**src/rtl/imm_gen_pipe.sv**
```systemverilog
// Purpose: pipelined RV32I immediate generator (I/S/B/U/J), sign-extended to XLEN, with illegal-opcode flag and counter.
// Latency: one cycle from input transfer to output when the output stage is empty or draining.
// Backpressure: one-entry skid buffer absorbs a stall; InReady is the registered inverse of the skid-full flag.
//
// Ports:
//   clk, reset              rising-edge clock, synchronous active-high reset
//   InValid/InReady/InstCode input handshake and 32-bit instruction word
//   OutValid/OutReady        output handshake
//   ImmOut, ImmFmt, IllegalOp decoded immediate, format code (0 none,1 I,2 S,3 B,4 U,5 J,7 illegal), illegal flag
//   IllegalCnt               saturating count of accepted illegal instructions
module imm_gen_pipe #(
    parameter int XLEN  = 32,
    parameter int CNT_W = 8
) (
    input  logic             clk,
    input  logic             reset,
    input  logic             InValid,
    output logic             InReady,
    input  logic [31:0]      InstCode,
    output logic             OutValid,
    input  logic             OutReady,
    output logic [XLEN-1:0]  ImmOut,
    output logic [2:0]       ImmFmt,
    output logic             IllegalOp,
    output logic [CNT_W-1:0] IllegalCnt
);

    localparam logic [6:0] OPC_LOAD   = 7'b0000011;
    localparam logic [6:0] OPC_OPIMM  = 7'b0010011;
    localparam logic [6:0] OPC_JALR   = 7'b1100111;
    localparam logic [6:0] OPC_STORE  = 7'b0100011;
    localparam logic [6:0] OPC_BRANCH = 7'b1100011;
    localparam logic [6:0] OPC_LUI    = 7'b0110111;
    localparam logic [6:0] OPC_AUIPC  = 7'b0010111;
    localparam logic [6:0] OPC_JAL    = 7'b1101111;
    localparam logic [6:0] OPC_OP     = 7'b0110011;

    localparam logic [2:0] FMT_NONE = 3'd0;
    localparam logic [2:0] FMT_I    = 3'd1;
    localparam logic [2:0] FMT_S    = 3'd2;
    localparam logic [2:0] FMT_B    = 3'd3;
    localparam logic [2:0] FMT_U    = 3'd4;
    localparam logic [2:0] FMT_J    = 3'd5;
    localparam logic [2:0] FMT_ILL  = 3'd7;

    localparam logic [CNT_W-1:0] CNT_MAX = '1;

    typedef struct packed {
        logic [XLEN-1:0] imm;
        logic [2:0]      fmt;
        logic            ill;
    } dec_t;

    // ------------------------------------------------------------------
    // Combinational decode of the incoming word
    // ------------------------------------------------------------------
    logic signed [31:0] imm32;
    dec_t               dec;

    always_comb begin
        imm32   = '0;
        dec.fmt = FMT_NONE;
        dec.ill = 1'b0;
        unique case (InstCode[6:0])
            OPC_LOAD, OPC_OPIMM, OPC_JALR: begin
                // Shift immediates keep their funct bits in [11:5]; no special case.
                imm32   = 32'($signed(InstCode[31:20]));
                dec.fmt = FMT_I;
            end
            OPC_STORE: begin
                imm32   = 32'($signed({InstCode[31:25], InstCode[11:7]}));
                dec.fmt = FMT_S;
            end
            OPC_BRANCH: begin
                imm32   = 32'($signed({InstCode[31], InstCode[7], InstCode[30:25],
                                       InstCode[11:8], 1'b0}));
                dec.fmt = FMT_B;
            end
            OPC_LUI, OPC_AUIPC: begin
                imm32   = {InstCode[31:12], 12'b0};
                dec.fmt = FMT_U;
            end
            OPC_JAL: begin
                imm32   = 32'($signed({InstCode[31], InstCode[19:12], InstCode[20],
                                       InstCode[30:21], 1'b0}));
                dec.fmt = FMT_J;
            end
            OPC_OP: begin
                dec.fmt = FMT_NONE;
            end
            default: begin
                dec.fmt = FMT_ILL;
                dec.ill = 1'b1;
            end
        endcase
        // imm32 is signed, so widening to 64 bits replicates bit 31.
        dec.imm = XLEN'(imm32);
    end

    // ------------------------------------------------------------------
    // Output stage plus one-entry skid buffer
    // ------------------------------------------------------------------
    logic skid_vld;
    dec_t skid_dat;
    logic out_vld;
    dec_t out_dat;
    logic in_xfer;
    logic out_free;

    assign InReady  = !skid_vld;
    assign in_xfer  = InValid && !skid_vld;
    assign out_free = !out_vld || OutReady;

    always_ff @(posedge clk) begin
        if (reset) begin
            skid_vld   <= 1'b0;
            skid_dat   <= '0;
            out_vld    <= 1'b0;
            out_dat    <= '0;
            IllegalCnt <= '0;
        end else begin
            if (out_free) begin
                if (skid_vld) begin
                    // Skid drains first; no input can be taken this cycle since InReady=0.
                    out_dat  <= skid_dat;
                    out_vld  <= 1'b1;
                    skid_vld <= 1'b0;
                end else if (in_xfer) begin
                    out_dat <= dec;
                    out_vld <= 1'b1;
                end else begin
                    out_vld <= 1'b0;
                end
            end else if (in_xfer) begin
                // Output stalled: park the decoded word.
                skid_dat <= dec;
                skid_vld <= 1'b1;
            end

            // Counted at acceptance regardless of where the entry lands.
            if (in_xfer && dec.ill && (IllegalCnt != CNT_MAX)) begin
                IllegalCnt <= IllegalCnt + 1'b1;
            end
        end
    end

    assign OutValid  = out_vld;
    assign ImmOut    = out_dat.imm;
    assign ImmFmt    = out_dat.fmt;
    assign IllegalOp = out_dat.ill;

endmodule
```
**config.mk**
```make
export PLATFORM = asap7
export DESIGN_NAME = imm_gen_pipe
export DESIGN_NICKNAME = d
export VERILOG_FILES = /design/src/rtl/imm_gen_pipe.sv
export SDC_FILE = /design/constraint.sdc
export NUM_CORES = 1
export LEC_CHECK = 0
export BUFFER_PORTS_ARGS = -buffer_cell BUFx4_ASAP7_75t_R
export CAP_MARGIN = 20
export CORE_MARGIN = 1.2
export CORE_UTILIZATION = 61
export CORNER = TC
export DETAILED_ROUTE_END_ITERATION = 12
export GPL_TIMING_DRIVEN = 0
export HOLD_SLACK_MARGIN = 2.0
export PLACE_DENSITY = 0.9
export SETUP_SLACK_MARGIN = 30.0
export SLEW_MARGIN = 30
export SYNTH_ARGS = -nofsm -noshare
export SYNTH_HDL_FRONTEND = slang
export SYNTH_SLANG_ARGS = --single-unit
```
**constraint.sdc**
```tcl
# times in ps, capacitances in fF
create_clock -name clk -period 802 [get_ports clk]
set_clock_uncertainty 10 [all_clocks]
set_input_delay 120.3 -clock clk [delete_from_list [all_inputs] [get_ports clk]]
set_output_delay 120.3 -clock clk [all_outputs]
set_load 1 [all_outputs]
```
---- Yosys cells after proc, flatten, opt, wreduce, memory -nomap -nowiden ----
Cells that the tools add are included.
word-level totals
  word-level logic and storage cells ...... 41
  input port bits ......................... 36
  output and inout port bits .............. 46
  register bits ........................... 82
cells by class
  muxes and demuxes ....................... 7
  bitwise gates (word level) .............. 1
  reductions and logical operators ........ 13
  eq/ne operators ......................... 10
  $add $sub $neg .......................... 1
operators with widths
  cell                 number
  $pmux 32 s5          1
  $mux 36              2
  $eq 7x6->1 const B   3
  $eq 7x7->1 const B   3
  $pmux 3 s6           1
  $eq 7x5->1 const B   2
  $reduce_or 9->1      1
  $add 8x1->8 const B  1
  $ne 8x8->1 const B   1
  $eq 7x2->1 const B   1
  $reduce_and 2->1     2
  $reduce_or 2->1      2
  $logic_and 1x1->1    3
  $mux 1               3
  $reduce_or 3->1      1
  $logic_not 1->1      2
  $reduce_bool 2->1    1
  $logic_or 1x1->1     1
  $not 1->1            1

---- Depth between registers and ports, before layout ----
Gate-level depths: netlist of the first run.
  depth after elaboration ................. 5
  mapped depth ............................ 7
  depth with buffers taken out ............ 5

---- Least setup slack after synthesis of the first run ----
OpenSTA, ideal clock, no wires.
  kind .................................... in2reg
  start ................................... in InstCode[0]
  end ..................................... reg IllegalCnt[4]
  data required time ...................... 771.8 ps
  stages .................................. 6
  path buffers ............................ 1
  path slack .............................. 455.6 ps
  arrival ................................. 316.2 ps
  setup time .............................. 20.2 ps
  cells stage by stage .................... AND2x4 > AND4x1 > AOI211x1 > BUFx6f > NAND3x1 > AND3x2
between the ends
  word-level cells in the longest chain between the ends .. 5
  elaborated cells on any way between the ends .. 13
  those cells by class .................... eq/ne: 9; mux: 1; reduce/logical: 3
RTL lines
  element                               RTL line  RTL
  start: declaration                    19        input logic [31:0] InstCode,
  $eq 7x6->1 (tied with other cells)    64        unique case (InstCode[6:0])
  $reduce_or 9->1 (no source line) (*)  -
  $mux 1 (*)                            64
  $logic_and 1x1->1 (*) (2 in series)   141       if (in_xfer && dec.ill && (IllegalCnt != CNT_MAX)) begin
  end signal: assignment                142       IllegalCnt <= IllegalCnt + 1'b1;
  end: declaration                      25        output logic [CNT_W-1:0] IllegalCnt
Mark *: on every way between the ends. The rest lies on a longest branch, timed or not.
A chain may end at the register's enable or synchronous reset.

---- Final worst setup path of the first run ----
  start ................................... in InstCode[4]
  end ..................................... reg IllegalCnt[4]
The elaborated chain is that of the path after synthesis.

==> flow_summary.toml, run 1 <==
[run_status]
outcome = "finished clean"

[global_routing]
track_usage_pct = 10.6
grt_overflow = 0
grt_pass1_vias = 4408
grt_first_pass_wirelength_um = 2100
grt_start_max_net_pins = 13

[critical_path]
r2r_setup_slack_ps = 497
slowest_delay_ps = 61
slowest_stage = "AOI211x1"
cp-start-kind = "input pin"
setup.worst_path.end_class = "flip-flop"
crit_chain = "BUFx4 > INVx1 > AND4x1 > AOI211x1 > BUFx6f > NAND3x1 > AND3x2"
path_max_fanout = 10
cp.arrival_ps = 368
crit_type = "input pin to flip-flop"
cp.required_ps = 843

[clocking]
cts_setup_buffers = 0
clkLatencyLatePin_ps = 66
numCtsBuffers = 9
hold_buffers = 0
clockBufferDepth = 2
cts_resized = 0
cts_sinks = 82
cts_root_buf = "BUFx2"
cts_tree = "built"
h-tree-depth = 3
path_clk_slew_ps = 39

[power_and_ir_drop]
switching_share_pct = 26.7
p_comb_share_pct = 17.0
power.density_nw_per_um2 = 3230
p_switching_uw = 62.4
power.total_uw = 233
seqPwrFrac_pct = 55.3
p_clk_share_pct = 27.8
p_leak_nw = 69.7
irDropWorstVdd_v = 0.00133
internal-power_uw = 171

[placement]
place_congestion = 0.573
dp_hpwl_um = 1040
placed_cell_area_um2 = 70.9
io_buffers = 81

[final_layout]
final_cell_mix = "82 x DFFHQNx1, 81 x BUFx4, 65 x INVx1, 41 x BUFx2, 36 x AOI21x1"
layout_commonest_cell = "DFFHQNx1"
diodes = 0
drive_gt1_share_pct = 38.8
area_growth_pct = 19.4
nNetsFinal = 594
num-fill-cells = 476
design_area_um2 = 72.3

[floorplan]
start_util_pct = 63.0
core_area_um2 = 96.1
chipHeight_um = 12.4
pin_count = 82
die_x_um = 12.4
die_area_um2 = 153
rows = 36

[drt]
drtPass1Iterations = 4
wl_um = 1330
postRouteAntennaNets = 0
wire_per_inst_um = 2.09
post_drt_via_cell_ratio = 7.61
drt-initial-drc-count = 146
drcViolationCount = 0
routed-via-count = 4822

[sta]
slew_viol_final = 0
fmax_mhz = 3060
final.period_utilization_pct = 40.7
hold_viol = 0
period_minus_slack_ps = 327
setup_violations = 0
tns_ps = 0
slew_headroom_pct = 64.0
whs_ps = 50.3
rsz0062_at_grt = "false"
tightest_slew_ps = 115

[yosys]
yosys_warnings = 1
syn_area_per_cell_um2 = 0.130
ys_types = 33
syn_nets = 502
seq_area_frac_synth_pct = 39.5
syn_area_um2 = 60.6
syn-instance-count = 466
ys_ff_latch = 82

[job]
cap_violations = 0

[hold_path]
hold_path_class = "flip-flop to flip-flop"
==> critical path, delay by kind of cell <==
kind	cells	cell delay (ps)
and+or+nand+nor	3	95
AOI/OAI and AO/OA	1	61
buffers and inverters	3	87
==> worst paths after layout <==
kind,startpoint,to,depth (start not counted)
hold reg to reg,skid_dat[23],skid_dat[23],1
setup reg to reg,skid_vld,skid_dat[35],5
setup / recovery,InstCode[4],IllegalCnt[4],7
hold / removal,skid_dat[23],skid_dat[23],1
==> stage by stage <==
| stage | instances | util, % | setup WS (ps) |
|---|---|---|---|
| 2_1_floorplan | 466 | - | 456 |
| 3_3_place_gp | 619 | 73.8 | 412 |
| 3_5_place_dp | 619 | 73.8 | 407 |
| 4_1_cts | 634 | 75.2 | 480 |
| 5_1_grt | 634 | 75.2 | 470 |
| 6_report | 634 | 75.2 | 475 |
==> power groups by stage <==
stage,registers [mW],clock network (mW),logic (mW)
2_1_floorplan,0.134,0,0.0246
3_3_place_gp,0.134,0,0.0389
3_5_place_dp,0.134,0,0.0394
4_1_cts,0.129,0.0647,0.0395
5_1_grt,0.129,0.0682,0.0413
6_report,0.129,0.0648,0.0396
==> synthesized netlist by cell type, drive strengths merged <==
cell type,number,area (um2)
AND2,29,2.60
AND3,26,2.29
AND4,4,0.408
AND5,3,0.525
AO21,29,2.54
AO211,2,0.467
AO22,1,0.131
AO221,16,2.33
AO32,8,0.933
AOI21,36,4.20
AOI211,1,0.175
AOI22,1,0.146
AOI221,8,1.63
BUF,35,2.67
DFFHQN,82,23.9
INV,65,2.84
NAND2,22,1.92
NAND3,2,0.321
NOR2,7,0.612
OA21,19,1.94
OA211,31,3.62
OA31,1,0.219
OAI21,2,0.233
OAI22,12,1.75
OR2,3,0.262
OR3,19,1.66
OR4,1,0.102
OR5,1,0.117
==> metal layers <==
metal	vias up	global-route usage (%)	wire length [um]
M7	-	0	0
M6	0	0	0
M4	61	2.25	171
M1	1833	-	-
M3	419	22.3	653
M2	2509	23.3	450
M5	0	3.54	52
==> area by class of cell <==
cell class                 count  area, um2  share of cell area, %
multi-input combinational    284       31.1                   43.1
sequential                    82       23.9                   33.1
timing repair buffer          81       8.27                   11.4
inverter                      65       2.84                   3.93
buffer                        35       2.67                   3.69
tap                           72       2.10                   2.90
clock buffer                  14       1.28                   1.78
clock inverter                 1     0.0729                  0.101
==> state kept, by name (all words and copies together) (netlist names) <==
register	count
skid_vld	1
ImmOut	32
ImmFmt	3
OutValid	1
skid_dat	36
IllegalOp	1
IllegalCnt	8
==> kinds of logic after synthesis <==
kind of cell    share of synthesized area [%]
buf+inv                                  9.10
simple gates                             17.9
compound gates                           33.5
flops                                    39.5
Note: power is estimated with default switching activity, not from simulation.
==> inputs of run 2 (changes only) <==
--- a/config.mk
+++ b/config.mk
@@ -8,12 +8,12 @@
 export BUFFER_PORTS_ARGS = -buffer_cell BUFx4_ASAP7_75t_R
 export CAP_MARGIN = 20
 export CORE_MARGIN = 1.2
-export CORE_UTILIZATION = 61
+export CORE_UTILIZATION = 51
 export CORNER = TC
 export DETAILED_ROUTE_END_ITERATION = 12
 export GPL_TIMING_DRIVEN = 0
 export HOLD_SLACK_MARGIN = 2.0
-export PLACE_DENSITY = 0.9
+export PLACE_DENSITY = 0.81
 export SETUP_SLACK_MARGIN = 30.0
 export SLEW_MARGIN = 30
 export SYNTH_ARGS = -nofsm -noshare
==> constraint.sdc (replaced) <==
# times in ps, capacitances in fF
create_clock -name clk -period 281 [get_ports clk]
set_clock_uncertainty 10 [all_clocks]
set_input_delay 42.15 -clock clk [delete_from_list [all_inputs] [get_ports clk]]
set_output_delay 42.15 -clock clk [all_outputs]
set_load 1 [all_outputs]
==> run 2 against run 1 <==
Net effect:
- die area rose by 16%
- critical path type is now flip-flop to flip-flop
- cell count rose by 4.6%
- hold slack worse by 45 ps
- final area is 4.8% higher
- non-clock buffer count increased by 22
- global-route usage shrank 1.1 points
- first-iteration DRC count fell by 17%
- utilization is 8.9 points lower
- power rose to 3.0 times the previous value
- largest cell class unchanged
- sequential power rose to 2.9 times the previous value
==> flow_summary.toml, run 2 (synthesized netlist as in run 1, its figures left out) <==
[run_status]
outcome = "finished clean"

[clocking]
cts_tree = "built"
cts_sinks = 82
path_clk_slew_ps = 24
numCtsBuffers = 9
h-tree-depth = 3
clockBufferDepth = 2
clkLatencyLatePin_ps = 63
cts_root_buf = "BUFx4"

[placement]
dp_hpwl_um = 1040
place_ws_ps = -38.2
io_buffers = 81
place_congestion = 0.548

[floorplan]
start_util_pct = 53.0
die_area_um2 = 177
pin_count = 82
chipHeight_um = 13.3
core_area_um2 = 114
rows = 39
die_x_um = 13.3

[final_layout]
final_cell_mix = "90 x BUFx4, 81 x DFFHQNx1, 64 x INVx1, 36 x AOI21x1, 32 x BUFx2"
area_growth_pct = 25.1
num-fill-cells = 601
drive_gt1_share_pct = 42.4
diodes = 0
layout_commonest_cell = "BUFx4"
nNetsFinal = 616
largest_register_ffs = 36
largest-register = "skid_dat"

[sta]
rsz0062_at_grt = "true"
layout_setup_ws_ps = 13.5
setup_violations = 0
final.period_utilization_pct = 95.2
tightest_slew_ps = 115
slew_viol_final = 0
fmax_mhz = 3740
period_minus_slack_ps = 267
whs_ps = 4.92
slew_headroom_pct = 64.0
hold_viol = 0

[power_and_ir_drop]
seqPwrFrac_pct = 53.3
p_leak_nw = 75.8
internal-power_uw = 514
p_comb_share_pct = 18.0
switching_share_pct = 25.8
p_switching_uw = 178
irDropWorstVdd_v = 0.00450
p_clk_share_pct = 28.7
power.density_nw_per_um2 = 9130

[global_routing]
grt_first_pass_wirelength_um = 2190
grt_start_max_net_pins = 13
grt_pass1_vias = 4447
grt_overflow = 0
track_usage_pct = 9.45

[drt]
post_drt_via_cell_ratio = 7.37
postRouteAntennaNets = 0
routed-via-count = 4885
wire_per_inst_um = 2.11
drt-initial-drc-count = 121
drtPass1Iterations = 4
drcViolationCount = 0
wl_um = 1400

[critical_path]
cp_top_family = "simple AND/OR/NAND/NOR gates"
cp.required_ps = 323
crit_type = "flip-flop to flip-flop"
cp.arrival_ps = 309
slowest_delay_ps = 56
slowest_stage = "DFFHQNx1"
path_max_fanout = 5
r2r_setup_slack_ps = 14
crit_buf_inv = 0
setup.worst_path.end_class = "flip-flop"
cp-start-kind = "flip-flop"
crit_chain = "OR5x1 > OR4x1 > AND5x2 > NAND3x1 > AND3x2"

[job]
cap_violations = 0

[hold_path]
hold_path_class = "input pin to flip-flop"
-- run 2: changes by cell type in the layout (fill, tap and decap cells not counted), moves of 9 or more --
cell | before | now
BUFx3 | 3 | 15
BUFx6f | 1 | 13
BUFx2 | 41 | 32
BUFx4 | 81 | 90
-- run 2: metrics by stage --
step	area [um2]	TNS (ps)	power [mW]	cells	utilization, %
3_5_place_dp	71.5	-507	0.497	625	62.5
4_1_cts	73.9	0	0.685	647	64.6
6_report	75.8	0	0.692	663	66.3
3_3_place_gp	71.5	-386	0.496	625	62.5
2_1_floorplan	60.9	0	0.453	466	-
5_1_grt	75.8	0	0.709	663	66.3
-- run 2: worst register-to-register path, delay by kind of cell, from the launching register on --
kind / cells / stage delay [ps]
DFF: 1 / 56
and+or+nand+nor: 5 / 190
-- run 2: metal layers --
layer	global-route usage [%]	wire length (um)	vias to the layer above
M3	18.9	680	323
M5	3.56	58	0
M4	2.33	147	52
M6	0	0	0
M7	0	0	-
M2	21.3	512	2632
M1	-	-	1878
-- run 2: power by group through the flow --
| stage | clock network, mW | logic, mW | registers, mW |
|---|---|---|---|
| floorplan | 0 | 0.0708 | 0.383 |
| global placement | 0 | 0.112 | 0.383 |
| detailed placement | 0 | 0.113 | 0.384 |
| CTS | 0.199 | 0.117 | 0.369 |
| global route | 0.210 | 0.130 | 0.370 |
| finish | 0.199 | 0.124 | 0.369 |
-- run 2: repair_timing --
item,4_1_cts,5_1_grt
hold endpoints to repair,1,7
pin swaps,5,9
hold buffers,1,4
setup endpoints to repair,55,51
setup buffers,5,11
gates resized for setup,13,15
cloned,0,1
-- run 2: worst paths after layout --
path,depth (start not counted),start,to
worst max-delay path,5,IllegalCnt[3],IllegalCnt[4]
worst min-delay path,3,InstCode[16],skid_dat[20]
worst max register to register,5,IllegalCnt[3],IllegalCnt[4]
worst min register to register,1,skid_dat[20],skid_dat[20]
-- run 2: layout make-up --
class                      count  area (um2)  share of cell area (%)
clock buffer                  16        1.52                    2.00
tap                           78        2.27                    3.00
multi-input combinational    284        31.5                    41.6
timing repair buffer         103        10.4                    13.8
inverter                      65        2.87                    3.79
buffer                        35        3.25                    4.29
sequential                    82        23.9                    31.6
